[config.mk]
export PLATFORM = asap7
export DESIGN_NAME = wrresp_return_channel_flat
export DESIGN_NICKNAME = d
export VERILOG_FILES = /design/src/rtl/wrresp_return_channel_pkg.sv /design/src/rtl/wrresp_return_channel_if.sv /design/src/rtl/wrresp_return_channel_pending_fifo.sv /design/src/rtl/wrresp_return_channel.sv /design/src/flat_wrapper.sv
export SDC_FILE = /design/constraint.sdc
export NUM_CORES = 2
export LEC_CHECK = 0
export BUFFER_PORTS_ARGS = -buffer_cell BUFx2_ASAP7_75t_R
export CAP_MARGIN = 20
export CORE_ASPECT_RATIO = 1.1
export CORE_MARGIN = 3
export CORE_UTILIZATION = 55
export CORNER = TC
export DETAILED_ROUTE_END_ITERATION = 16
export PLACE_DENSITY = 0.73
export SYNTH_ARGS = -nofsm -noshare
export SYNTH_HDL_FRONTEND = slang
export SYNTH_SLANG_ARGS = --single-unit
[constraint.sdc]
# times in ps, capacitances in fF
create_clock -name clk -period 1360 [get_ports clk]
set_clock_uncertainty 20 [all_clocks]
set_input_delay 272 -clock clk [delete_from_list [all_inputs] [get_ports clk]]
set_output_delay 272 -clock clk [all_outputs]
set_load 2 [all_outputs]
[src/rtl/wrresp_return_channel_pkg.sv]
// Shared types and constants for the write-response return channel:
// request/response type codes, FSM states and the pending-entry layout.
package wrresp_return_channel_pkg;

  // Field layout of the TX1 request header
  localparam int TX_META_TYPE_HI = 55;
  localparam int TX_META_TYPE_LO = 52;
  localparam int PEND_MDATA_W    = 16;
  localparam int TS_W            = 32;

  // TX1 request type codes (write-channel request encodings)
  localparam logic [3:0] ASE_TX1_WRTHRU  = 4'h1;
  localparam logic [3:0] ASE_TX1_WRLINE  = 4'h2;
  localparam logic [3:0] ASE_TX1_WRFENCE = 4'h5;

  // RX1 response type codes
  localparam logic [3:0] ASE_RX1_WRITE_RESP   = 4'h1;
  localparam logic [3:0] ASE_RX1_WRFENCE_RESP = 4'h4;

  typedef enum logic [1:0] {
    IDLE       = 2'd0,
    FENCE_WAIT = 2'd1,
    PRESENT    = 2'd2
  } resp_state_e;

  typedef struct packed {
    logic [TS_W-1:0]         ts;
    logic                    is_fence;
    logic [PEND_MDATA_W-1:0] mdata;
  } pend_entry_t;

  // Age of an entry in cycles; modular subtraction makes counter wrap transparent.
  function automatic logic [TS_W-1:0] age_of(input logic [TS_W-1:0] now,
                                             input logic [TS_W-1:0] ts);
    return now - ts;
  endfunction

endpackage

[src/rtl/wrresp_return_channel_if.sv]
// Request/response handshake bundle between the write-channel output,
// the response generator and the RX1 response consumer.
interface wrresp_return_channel_if #(
  parameter int HDR_WIDTH   = 61,
  parameter int MDATA_WIDTH = 16
);
  logic                   req_valid;
  logic [HDR_WIDTH-1:0]   req_meta;
  logic                   req_full;
  logic                   resp_valid;
  logic [3:0]             resp_type;
  logic [MDATA_WIDTH-1:0] resp_mdata;
  logic                   resp_ready;

  // Side that issues requests and consumes responses
  modport master (
    output req_valid, req_meta, resp_ready,
    input  req_full, resp_valid, resp_type, resp_mdata
  );

  // Side that accepts requests and produces responses
  modport slave (
    input  req_valid, req_meta, resp_ready,
    output req_full, resp_valid, resp_type, resp_mdata
  );
endinterface

[src/rtl/wrresp_return_channel_pending_fifo.sv]
// Show-ahead FIFO of pending write/fence entries. Pushes into a full FIFO
// are dropped and flagged; pops of an empty FIFO are ignored and flagged.
module resp_pending_fifo
  import wrresp_return_channel_pkg::*;
#(
  parameter int DEPTH_BASE2 = 6
) (
  input  logic                 clk,
  input  logic                 rst,
  input  logic                 push,
  input  pend_entry_t          push_data,
  input  logic                 pop,
  output pend_entry_t          head,
  output logic                 head_valid,
  output logic [DEPTH_BASE2:0] count,
  output logic [DEPTH_BASE2:0] count_next,
  output logic                 overflow,
  output logic                 underflow
);

  localparam int DEPTH = 1 << DEPTH_BASE2;
  localparam logic [DEPTH_BASE2:0]   FULL_COUNT = {1'b1, {DEPTH_BASE2{1'b0}}};
  localparam logic [DEPTH_BASE2-1:0] PTR_ONE    = DEPTH_BASE2'(1);
  localparam logic [DEPTH_BASE2:0]   CNT_ONE    = (DEPTH_BASE2 + 1)'(1);

  pend_entry_t mem_q [DEPTH];

  logic [DEPTH_BASE2-1:0] wr_ptr_q, wr_ptr_d;
  logic [DEPTH_BASE2-1:0] rd_ptr_q, rd_ptr_d;
  logic [DEPTH_BASE2:0]   count_q, count_d;
  logic                   overflow_q, overflow_d;
  logic                   underflow_q, underflow_d;
  logic                   full_s, empty_s, push_ok_s, pop_ok_s;

  // Next-state pointers, occupancy and sticky error flags.
  always_comb begin
    full_s      = (count_q == FULL_COUNT);
    empty_s     = (count_q == '0);
    push_ok_s   = push && !full_s;
    pop_ok_s    = pop && !empty_s;
    wr_ptr_d    = wr_ptr_q;
    rd_ptr_d    = rd_ptr_q;
    count_d     = count_q;
    overflow_d  = overflow_q | (push & full_s);
    underflow_d = underflow_q | (pop & empty_s);
    if (push_ok_s) begin
      wr_ptr_d = wr_ptr_q + PTR_ONE;
    end else begin
      wr_ptr_d = wr_ptr_q;
    end
    if (pop_ok_s) begin
      rd_ptr_d = rd_ptr_q + PTR_ONE;
    end else begin
      rd_ptr_d = rd_ptr_q;
    end
    case ({push_ok_s, pop_ok_s})
      2'b10:   count_d = count_q + CNT_ONE;
      2'b01:   count_d = count_q - CNT_ONE;
      default: count_d = count_q;
    endcase
  end

  // Control registers: pointers, occupancy and error flags.
  always_ff @(posedge clk or negedge rst) begin
    if (!rst) begin
      wr_ptr_q    <= '0;
      rd_ptr_q    <= '0;
      count_q     <= '0;
      overflow_q  <= 1'b0;
      underflow_q <= 1'b0;
    end else begin
      wr_ptr_q    <= wr_ptr_d;
      rd_ptr_q    <= rd_ptr_d;
      count_q     <= count_d;
      overflow_q  <= overflow_d;
      underflow_q <= underflow_d;
    end
  end

  // Entry storage; contents are only meaningful below count, so no reset.
  always_ff @(posedge clk) begin
    if (push_ok_s) begin
      mem_q[wr_ptr_q] <= push_data;
    end
  end

  assign head       = mem_q[rd_ptr_q];
  assign head_valid = !empty_s;
  assign count      = count_q;
  assign count_next = count_d;
  assign overflow   = overflow_q;
  assign underflow  = underflow_q;

endmodule

[src/rtl/wrresp_return_channel.sv]
// Write-response return channel: queues accepted write/fence requests and
// returns RX1 responses in acceptance order. Writes respond after an
// emulated memory latency; a fence reaches the head only after every older
// write has been answered, then waits a fixed fence latency.
module wrresp_return_channel
  import wrresp_return_channel_pkg::*;
#(
  parameter int HDR_WIDTH     = 61,
  parameter int MDATA_WIDTH   = 16,
  parameter int DEPTH_BASE2   = 6,
  parameter int FULL_THRESH   = 56,
  parameter int RESP_LATENCY  = 20,
  parameter int FENCE_LATENCY = 4
) (
  input  logic                     clk,
  input  logic                     rst,
  wrresp_return_channel_if.slave   bus,
  output logic [DEPTH_BASE2:0]     count,
  output logic                     overflow,
  output logic                     underflow
);

  localparam int FENCE_CNT_W = (FENCE_LATENCY > 0) ? $clog2(FENCE_LATENCY + 1) : 1;
  localparam logic [FENCE_CNT_W-1:0] FENCE_LOAD = FENCE_CNT_W'(FENCE_LATENCY);
  localparam logic [FENCE_CNT_W-1:0] FENCE_ONE  = FENCE_CNT_W'(1);
  localparam logic [TS_W-1:0]        RESP_AGE   = TS_W'(RESP_LATENCY);
  localparam logic [DEPTH_BASE2:0]   FULL_LVL   = (DEPTH_BASE2 + 1)'(FULL_THRESH);

  resp_state_e            state_q, state_d;
  logic [TS_W-1:0]        now_q, now_d;
  logic [FENCE_CNT_W-1:0] fence_cnt_q, fence_cnt_d;
  logic                   resp_valid_q, resp_valid_d;
  logic [3:0]             resp_type_q, resp_type_d;
  logic [MDATA_WIDTH-1:0] resp_mdata_q, resp_mdata_d;
  logic                   req_full_q, req_full_d;

  logic [HDR_WIDTH-1:0]   meta_s;
  pend_entry_t            push_entry_s;
  pend_entry_t            head_s;
  logic                   head_valid_s;
  logic                   pop_s;
  logic [TS_W-1:0]        age_s;
  logic [DEPTH_BASE2:0]   count_s, count_next_s;

  assign meta_s = bus.req_meta;

  // Build the pending entry for an incoming request, stamped with the current cycle.
  always_comb begin
    push_entry_s          = '0;
    push_entry_s.ts       = now_q;
    push_entry_s.is_fence = (meta_s[TX_META_TYPE_HI:TX_META_TYPE_LO] == ASE_TX1_WRFENCE);
    push_entry_s.mdata    = meta_s[PEND_MDATA_W-1:0];
  end

  resp_pending_fifo #(
    .DEPTH_BASE2 (DEPTH_BASE2)
  ) u_pending (
    .clk        (clk),
    .rst        (rst),
    .push       (bus.req_valid),
    .push_data  (push_entry_s),
    .pop        (pop_s),
    .head       (head_s),
    .head_valid (head_valid_s),
    .count      (count_s),
    .count_next (count_next_s),
    .overflow   (overflow),
    .underflow  (underflow)
  );

  assign age_s = age_of(now_q, head_s.ts);

  // Response FSM next state plus output-register loads, head pop and full flag.
  always_comb begin
    state_d      = state_q;
    fence_cnt_d  = fence_cnt_q;
    resp_valid_d = resp_valid_q;
    resp_type_d  = resp_type_q;
    resp_mdata_d = resp_mdata_q;
    pop_s        = 1'b0;
    now_d        = now_q + 32'd1;
    req_full_d   = (count_next_s >= FULL_LVL);
    case (state_q)
      IDLE: begin
        if (head_valid_s && head_s.is_fence) begin
          fence_cnt_d = FENCE_LOAD;
          state_d     = FENCE_WAIT;
        end else if (head_valid_s && (age_s >= RESP_AGE)) begin
          resp_valid_d = 1'b1;
          resp_type_d  = ASE_RX1_WRITE_RESP;
          resp_mdata_d = head_s.mdata;
          state_d      = PRESENT;
        end else begin
          state_d = IDLE;
        end
      end
      FENCE_WAIT: begin
        if (fence_cnt_q == '0) begin
          resp_valid_d = 1'b1;
          resp_type_d  = ASE_RX1_WRFENCE_RESP;
          resp_mdata_d = head_s.mdata;
          state_d      = PRESENT;
        end else begin
          fence_cnt_d = fence_cnt_q - FENCE_ONE;
        end
      end
      PRESENT: begin
        if (bus.resp_ready) begin
          pop_s        = 1'b1;
          resp_valid_d = 1'b0;
          state_d      = IDLE;
        end else begin
          state_d = PRESENT;
        end
      end
      default: begin
        resp_valid_d = 1'b0;
        state_d      = IDLE;
      end
    endcase
  end

  // State, cycle counter, fence timer and registered response outputs.
  always_ff @(posedge clk or negedge rst) begin
    if (!rst) begin
      state_q      <= IDLE;
      now_q        <= '0;
      fence_cnt_q  <= '0;
      resp_valid_q <= 1'b0;
      resp_type_q  <= 4'h0;
      resp_mdata_q <= '0;
      req_full_q   <= 1'b0;
    end else begin
      state_q      <= state_d;
      now_q        <= now_d;
      fence_cnt_q  <= fence_cnt_d;
      resp_valid_q <= resp_valid_d;
      resp_type_q  <= resp_type_d;
      resp_mdata_q <= resp_mdata_d;
      req_full_q   <= req_full_d;
    end
  end

  assign bus.resp_valid = resp_valid_q;
  assign bus.resp_type  = resp_type_q;
  assign bus.resp_mdata = resp_mdata_q;
  assign bus.req_full   = req_full_q;
  assign count          = count_s;

endmodule

[src/flat_wrapper.sv]
// flat-port wrapper written by rule: the top's interface ports become plain ports
module wrresp_return_channel_flat import wrresp_return_channel_pkg::*;
#(
  parameter int HDR_WIDTH     = 61,
  parameter int MDATA_WIDTH   = 16,
  parameter int DEPTH_BASE2   = 6,
  parameter int FULL_THRESH   = 56,
  parameter int RESP_LATENCY  = 20,
  parameter int FENCE_LATENCY = 4
)
  (clk, rst, count, overflow, underflow, bus_req_valid, bus_req_meta, bus_resp_ready, bus_req_full, bus_resp_valid, bus_resp_type, bus_resp_mdata);
  wrresp_return_channel_if #(.HDR_WIDTH(HDR_WIDTH), .MDATA_WIDTH(MDATA_WIDTH)) bus_i ();
  input  logic clk;
  input  logic rst;
  output logic [DEPTH_BASE2:0] count;
  output logic overflow;
  output logic underflow;
  input wire logic [$bits(bus_i.req_valid)-1:0] bus_req_valid;
  input wire logic [$bits(bus_i.req_meta)-1:0] bus_req_meta;
  input wire logic [$bits(bus_i.resp_ready)-1:0] bus_resp_ready;
  output wire logic [$bits(bus_i.req_full)-1:0] bus_req_full;
  output wire logic [$bits(bus_i.resp_valid)-1:0] bus_resp_valid;
  output wire logic [$bits(bus_i.resp_type)-1:0] bus_resp_type;
  output wire logic [$bits(bus_i.resp_mdata)-1:0] bus_resp_mdata;
  assign bus_i.req_valid = bus_req_valid;
  assign bus_i.req_meta = bus_req_meta;
  assign bus_i.resp_ready = bus_resp_ready;
  assign bus_req_full = bus_i.req_full;
  assign bus_resp_valid = bus_i.resp_valid;
  assign bus_resp_type = bus_i.resp_type;
  assign bus_resp_mdata = bus_i.resp_mdata;
  wrresp_return_channel #(.HDR_WIDTH(HDR_WIDTH), .MDATA_WIDTH(MDATA_WIDTH), .DEPTH_BASE2(DEPTH_BASE2), .FULL_THRESH(FULL_THRESH), .RESP_LATENCY(RESP_LATENCY), .FENCE_LATENCY(FENCE_LATENCY)) u_core (.clk(clk), .rst(rst), .bus(bus_i), .count(count), .overflow(overflow), .underflow(underflow));
endmodule
# After elaboration in Yosys (flattened, before gate mapping)
# Memories as Yosys holds them, arrays and structs flattened.
# Index checks and enable logic that the tools add are counted.
[totals]
reg_bits = 80
elab_cells = 77
ram_bits = 3136
mem_count = 1
out_inout_bits = 31
in_bits = 65
[op_classes]
muxes = 26
bitwise_logic = 4
addsub = 7
reduce_logical = 13
eq_ne = 12
magnitude_cmp = 2
[memory_table]
columns = ["name", "depth", "word_bits", "rd", "rd_ports_with_merged_regs", "write_ports", "line", "source"]
rows = [
  ["u_core.u_pending.mem_q", 64, 49, 1, 0, 1, "wrresp_return_channel_pending_fifo.sv:26", "pend_entry_t mem_q [DEPTH];"],
]
[op_table]
columns = ["operator", "count"]
rows = [
  ["two-way mux 16 bit", 3],
  ["adder 32 x 1 -> 32 bit (second input constant)", 1],
  [">= comparator 32 x 5 -> 1 bit (second input constant)", 1],
  ["one-hot mux 16 bit (2 select lines)", 1],
  ["subtractor 32 bit", 1],
  ["one-hot mux 7 bit (2 select lines)", 1],
  ["adder 6 x 1 -> 6 bit (second input constant)", 2],
  ["two-way mux 4 bit", 3],
  ["two-way mux 1 bit", 8],
  ["two-way mux 2 bit", 4],
  ["one-hot mux 4 bit (2 select lines)", 1],
  ["AND reduction 4 bit", 2],
  ["adder 7 x 1 -> 7 bit (second input constant)", 1],
  ["== test 7 bit (second input constant)", 1],
  [">= comparator 7 x 6 -> 1 bit (second input constant)", 1],
  ["logical NOT 7 bit", 1],
  ["subtractor 7 x 1 -> 7 bit (second input constant)", 1],
  ["two-way mux 3 bit", 2],
  ["inequality test 2 x 1 -> 1 bit (second input constant)", 3],
  ["inequality test 2 bit (second input constant)", 3],
  ["one-hot mux 2 bit (3 select lines)", 1],
  ["one-hot mux 3 bit (2 select lines)", 1],
  ["== test 2 x 1 -> 1 bit (second input constant)", 2],
  ["== test 2 bit (second input constant)", 2],
  ["other kinds (11)", 17],
]

# Logic depth before layout (Yosys ltp)
# An unclocked memory read counts as a cell.
[logic_depth]
ltp_word = 7
depth_mapped = 25
depth_no_buf = 18

# Modules after synthesis
# Synthesis repeated with hierarchy kept, for this count alone.
[hier_totals]
cells_unflattened = 17957
hier_area_um2 = 2230.026
[modules_own_cells]
columns = ["mod", "instances", "area_each_um2", "cells_each", "seq_area_each_um2"]
rows = [
  ["resp_pending_fifo", 1, 2129.555, 17162, 922.418],
  ["wrresp_return_channel", 1, 100.471, 795, 21.608],
]

# Worst setup path before layout
# Ideal clock, no wire load.
[synth_timing]
path_kind = "register to register"
startpoint = "register u_core.u_pending.rd_ptr_q[1]"
endpoint = "register u_core.resp_mdata_q[0], in the netlist u_core.bus.resp_mdata[0]"
synth_period_minus_slack_ps = 770.0
setup_time_ps = 26.4
stages_incl_launch_ff = 23
setup_slack_ps = 590.0
required_time_ps = 1313.6
path_buffers = 6
arrival_ps = 723.6
cell_sequence = "DFFASRHQNx1 -> BUFx3 -> BUFx3 -> BUFx3 -> BUFx2 -> OA211x2 -> OR3x1 -> AND3x1 -> OR3x1 -> AOI211x1 -> XNOR2x2 -> OR4x1 -> AO21x1 -> OA211x2 -> OR3x1 -> NAND3x1 -> AND5x1 -> AND5x1 -> AO31x2 -> BUFx6f -> BUFx6f -> AOI211x1 -> AOI21x1"
[synth_via]
elab_chain_len = 6
elab_cells_between_ends = 12
cone_classes = "1 x add/sub; 1 x order compare; 2 x eq/ne; 4 x mux; 3 x reduce/logical; 1 x memory"
[synth_rtl]
columns = ["item", "line", "source"]
rows = [
  ["start, declared", "wrresp_return_channel_pending_fifo.sv:29", "logic [DEPTH_BASE2-1:0] rd_ptr_q, rd_ptr_d;"],
  ["start signal, assigned", "wrresp_return_channel_pending_fifo.sv:73", "rd_ptr_q <= rd_ptr_d;"],
  ["memory (64 x 49 bit) (*)", "n/a", ""],
  ["subtractor 32 bit", "wrresp_return_channel_pkg.sv:35", "return now - ts;"],
  [">= comparator 32 x 5 -> 1 bit", "wrresp_return_channel.sv:88", "end else if (head_valid_s && (age_s >= RESP_AGE)) begin"],
  ["logical AND 1 bit", "wrresp_return_channel.sv:88", ""],
  ["inequality test 2 x 1 -> 1 bit (no line)", "n/a", ""],
  ["AND reduction 4 bit (no line)", "n/a", ""],
  ["end signal, assigned", "wrresp_return_channel.sv:139", "resp_mdata_q <= resp_mdata_d;"],
  ["end, declared", "wrresp_return_channel.sv:34", "logic [MDATA_WIDTH-1:0] resp_mdata_q, resp_mdata_d;"],
]
# Every way passes the cells marked *; elsewhere a longest branch is shown, timed or not. The select of a mux whose other input is x is not followed.
# A chain may end at the register's enable or synchronous reset.

# Worst setup path after layout
[layout_timing]
startpoint = "register u_core.u_pending.rd_ptr_q[0]"
endpoint = "register u_core.resp_mdata_q[11], in the netlist u_core.bus.resp_mdata[11]"
# The elaborated chain is that of the path after synthesis.

==> reports/metrics.yaml <==
nFillCells: 20600
maxSlewHeadroom_pct: -58.0
swShare_pct: 33.3
io_pins: 96
num_vias: 154000
switchingPower_mw: 4.71
seq_area_frac_synth_pct: 42.4
power.total_mw: 14.2
grt_pass1_vias: 131000
core_area_um2: 4020
diodes: 0
endpoint_kind: "flip-flop"
drtIter0Drc: 3622
wl_per_cell_um: 3.47
clk_pin_slew_ps: 20
htreeDepth: 4
track_usage_pct: 14.1
cts_setup_buffers: 0
fp.dieH_um: 72.7
row_count: 246
violations: "max-slew violations"
routed_wl_um: 59300
grt_setup_unrepaired: "false"
syn_inst: 17300
yosys-top-cells-area: "DFFHQNx1 (41%), AND2x2 (9.6%), AO21x1 (7.3%)"
final_util_pct: 56.2
hp-class: "reg -> reg"
hold_ws_ps: 31.4
synth_area_per_cell_um2: 0.129
drive_gt1_share_pct: 32.9
period_minus_slack_ps: 1182
grt_first_pass_wirelength_um: 83500
m3_length_um: 29100
setup_tns_ps: 0
m4RoutedLength_um: 8270
crit_fanout: 115
start_util_pct: 55.3
synth_common_cells: "DFFHQNx1 (3136), AND2x2 (2441), AO21x1 (1850)"
cts_tree: "built"
clock_path_buffers: 4
power_leakage_nw: 2160
hp-start: "u_core.u_pending.mem_q[34][35]$_DFFE_PP_"
instances_no_fill: 17100
comb_power_share_pct: 41.8
slowest_stage: "DFFASRHQNx1"
async_flop_share_pct: 2.43
power_frac_seq_pct: 40.4
dieArea_um2: 4850
min_period_over_period_pct: 86.9
criticalPathCategory: "reg -> reg"
ctsHoldBuffers: 0
drv_slew: 287
clk_latency_ps: 130
p_clk_share_pct: 17.8
crit_arrival_ps: 1281
synthFlopType: "DFFHQNx1"
ir_worst_vdd_mv: 2.99
crit_path_start_kind: "flip-flop"
syn2layout_area_growth_pct: 1.62
yosysMostFrequentCell: "DFFHQNx1"
drc: 0
cp_cell_sequence: "BUFx6f -> AND2x2 -> AO21x1 -> AO22x1 -> OR4x1 -> AO33x2 -> AOI21x1 -> XNOR2x2 -> OR4x1 -> OA211x2 -> OA31x2 -> OR3x1 -> AND2x2 -> XNOR2x2 -> AND5x1 -> AND5x1 -> AO31x2 -> AO21x1 -> AOI21x1"
m2_length_um: 20100
numCtsBuffers: 172
p_per_area_nw_per_um2: 6260
cts_resized: 0
port_buffers: 52
intPower_mw: 9.44
yosysUniqueCellTypes: 47
yosysTopAreaCell: "DFFHQNx1"
cts-root-buf: "BUFx16f"
antenna_left: 0
crit_path_start: "u_core.u_pending.rd_ptr_q[0]$_DFFE_PN0P_"
synth_warnings: 1
reg2reg_from: "u_core.u_pending.rd_ptr_q[0]$_DFFE_PN0P_"
hold_viol: 0
yosysTopAreaCellShare_pct: 41.1
tightest_slew_ps: 505
via_per_inst: 8.98
hold_path_depth: 1
grt_max_degree: 130
gp_congestion: 0.615
place_inst: 16800
nNetsFinal: 16300
clock_sinks: 3214
critPathRequiredTime_ps: 1459
drt_first_pass_iters: 5
setup_viol_count_final: 0
ys_ff_latch: 3214
grt-ovfl-total: 0
syn_area_um2: 2230
status: "complete, but fails checks"
fmax_mhz: 846
hpwl_um: 34600
die_w_um: 66.7
critPathMaxStageDelay_ps: 140
ff2ff_path_depth: 19
cap_viol_max_count: 0
sequential cells by signal, summed over array words and instances (netlist names), 2 cells and up:
signal / flops
u_core.now_q: 32
u_core.u_pending.wr_ptr_q: 6
u_core.u_pending.count: 7
u_core.u_pending.rd_ptr_q: 6
u_core.bus.resp_type: 2
u_core.state_q: 2
u_core.u_pending.mem_q: 3136
u_core.bus.resp_mdata: 16
u_core.fence_cnt_q: 3
stage by stage:
stage          instance area [um^2]  setup WS [ps]
2_1_floorplan                  2230            590
3_3_place_gp                   2170            288
3_5_place_dp                   2170            291
4_1_cts                        2260            283
5_1_grt                        2260            237
6_report                       2260            178
cell families after synthesis:
logic type                 count (synthesis)  synth area share (%)
adders and majority gates                 31                 0.193
xor gates and xnor gates                  79                 0.570
and+or+nand+nor                         5831                  23.0
other                                      2               0.00393
DFF                                     3214                  42.4
buffers and inverters                   2621                  7.37
AOI/OAI and AO/OA                       5504                  26.4
worst max-delay path: cells and delay by family (launching register included):
kind | cells | cell delay, ps
compound gates | 9 | 361
simple gates | 7 | 314
flops | 1 | 140
xor+xnor | 2 | 81
buf+inv | 1 | 59
worst paths after layout:
check                                                      endpoint  slack (ps)
setup / recovery              u_core.bus.resp_mdata[11]$_DFFE_PN0P_         178
hold / removal             u_core.u_pending.mem_q[34][35]$_DFFE_PP_          31
setup reg to reg              u_core.bus.resp_mdata[11]$_DFFE_PN0P_         178
hold reg to reg            u_core.u_pending.mem_q[34][35]$_DFFE_PP_          31
max in group asynchronous      u_core.u_pending.underflow$_DFF_PN0_        1021
min in group asynchronous                u_core.now_q[16]$_DFF_PN0_         145
power by group through the flow:
stage	Combinational, mW	Sequential (mW)	Clock (mW)
6_report	5.92	5.72	2.52
5_1_grt	6.12	5.77	2.59
4_1_cts	5.84	5.72	2.51
3_5_place_dp	5.81	5.82	0
3_3_place_gp	5.77	5.81	0
2_1_floorplan	5.10	5.74	0
cell type report:
type	count	area [um^2]	area share (%)
sequential	3214	944	41.7
multi-input combinational	11400	1120	49.4
tie	80	3.50	0.155
clock inverter	27	3.57	0.158
tap	740	21.6	0.954
clock buffer	283	92.1	4.07
timing repair buffer	350	37.1	1.64
inverter	954	42.1	1.86
layout by cell type (no fill, tap or decap), types with 521 or more instances in the layout:
cell type | synthesis | layout
AO21x1 | 1850 | 1850
AND2x2 | 2441 | 2441
NOR2x1 | 712 | 712
OR3x1 | 521 | 521
INVx1 | 953 | 941
AOI21x1 | 1326 | 1326
OA211x2 | 985 | 985
DFFHQNx1 | 3136 | 3136
NAND2x1 | 1656 | 1656
OA21x2 | 880 | 880
per-layer routing:
| metal | global-route usage (%) | vias up | part of all wire [%] |
|---|---|---|---|
| M7 | 0 | - | 0 |
| M6 | 0 | 2 | 0.035 |
| M5 | 2.77 | 20 | 3.1 |
| M4 | 3.72 | 828 | 14 |
| M3 | 29.5 | 10900 | 49 |
| M2 | 32.2 | 86700 | 34 |
| M1 | - | 55100 | - |
Power figures use the tool's default switching activity.
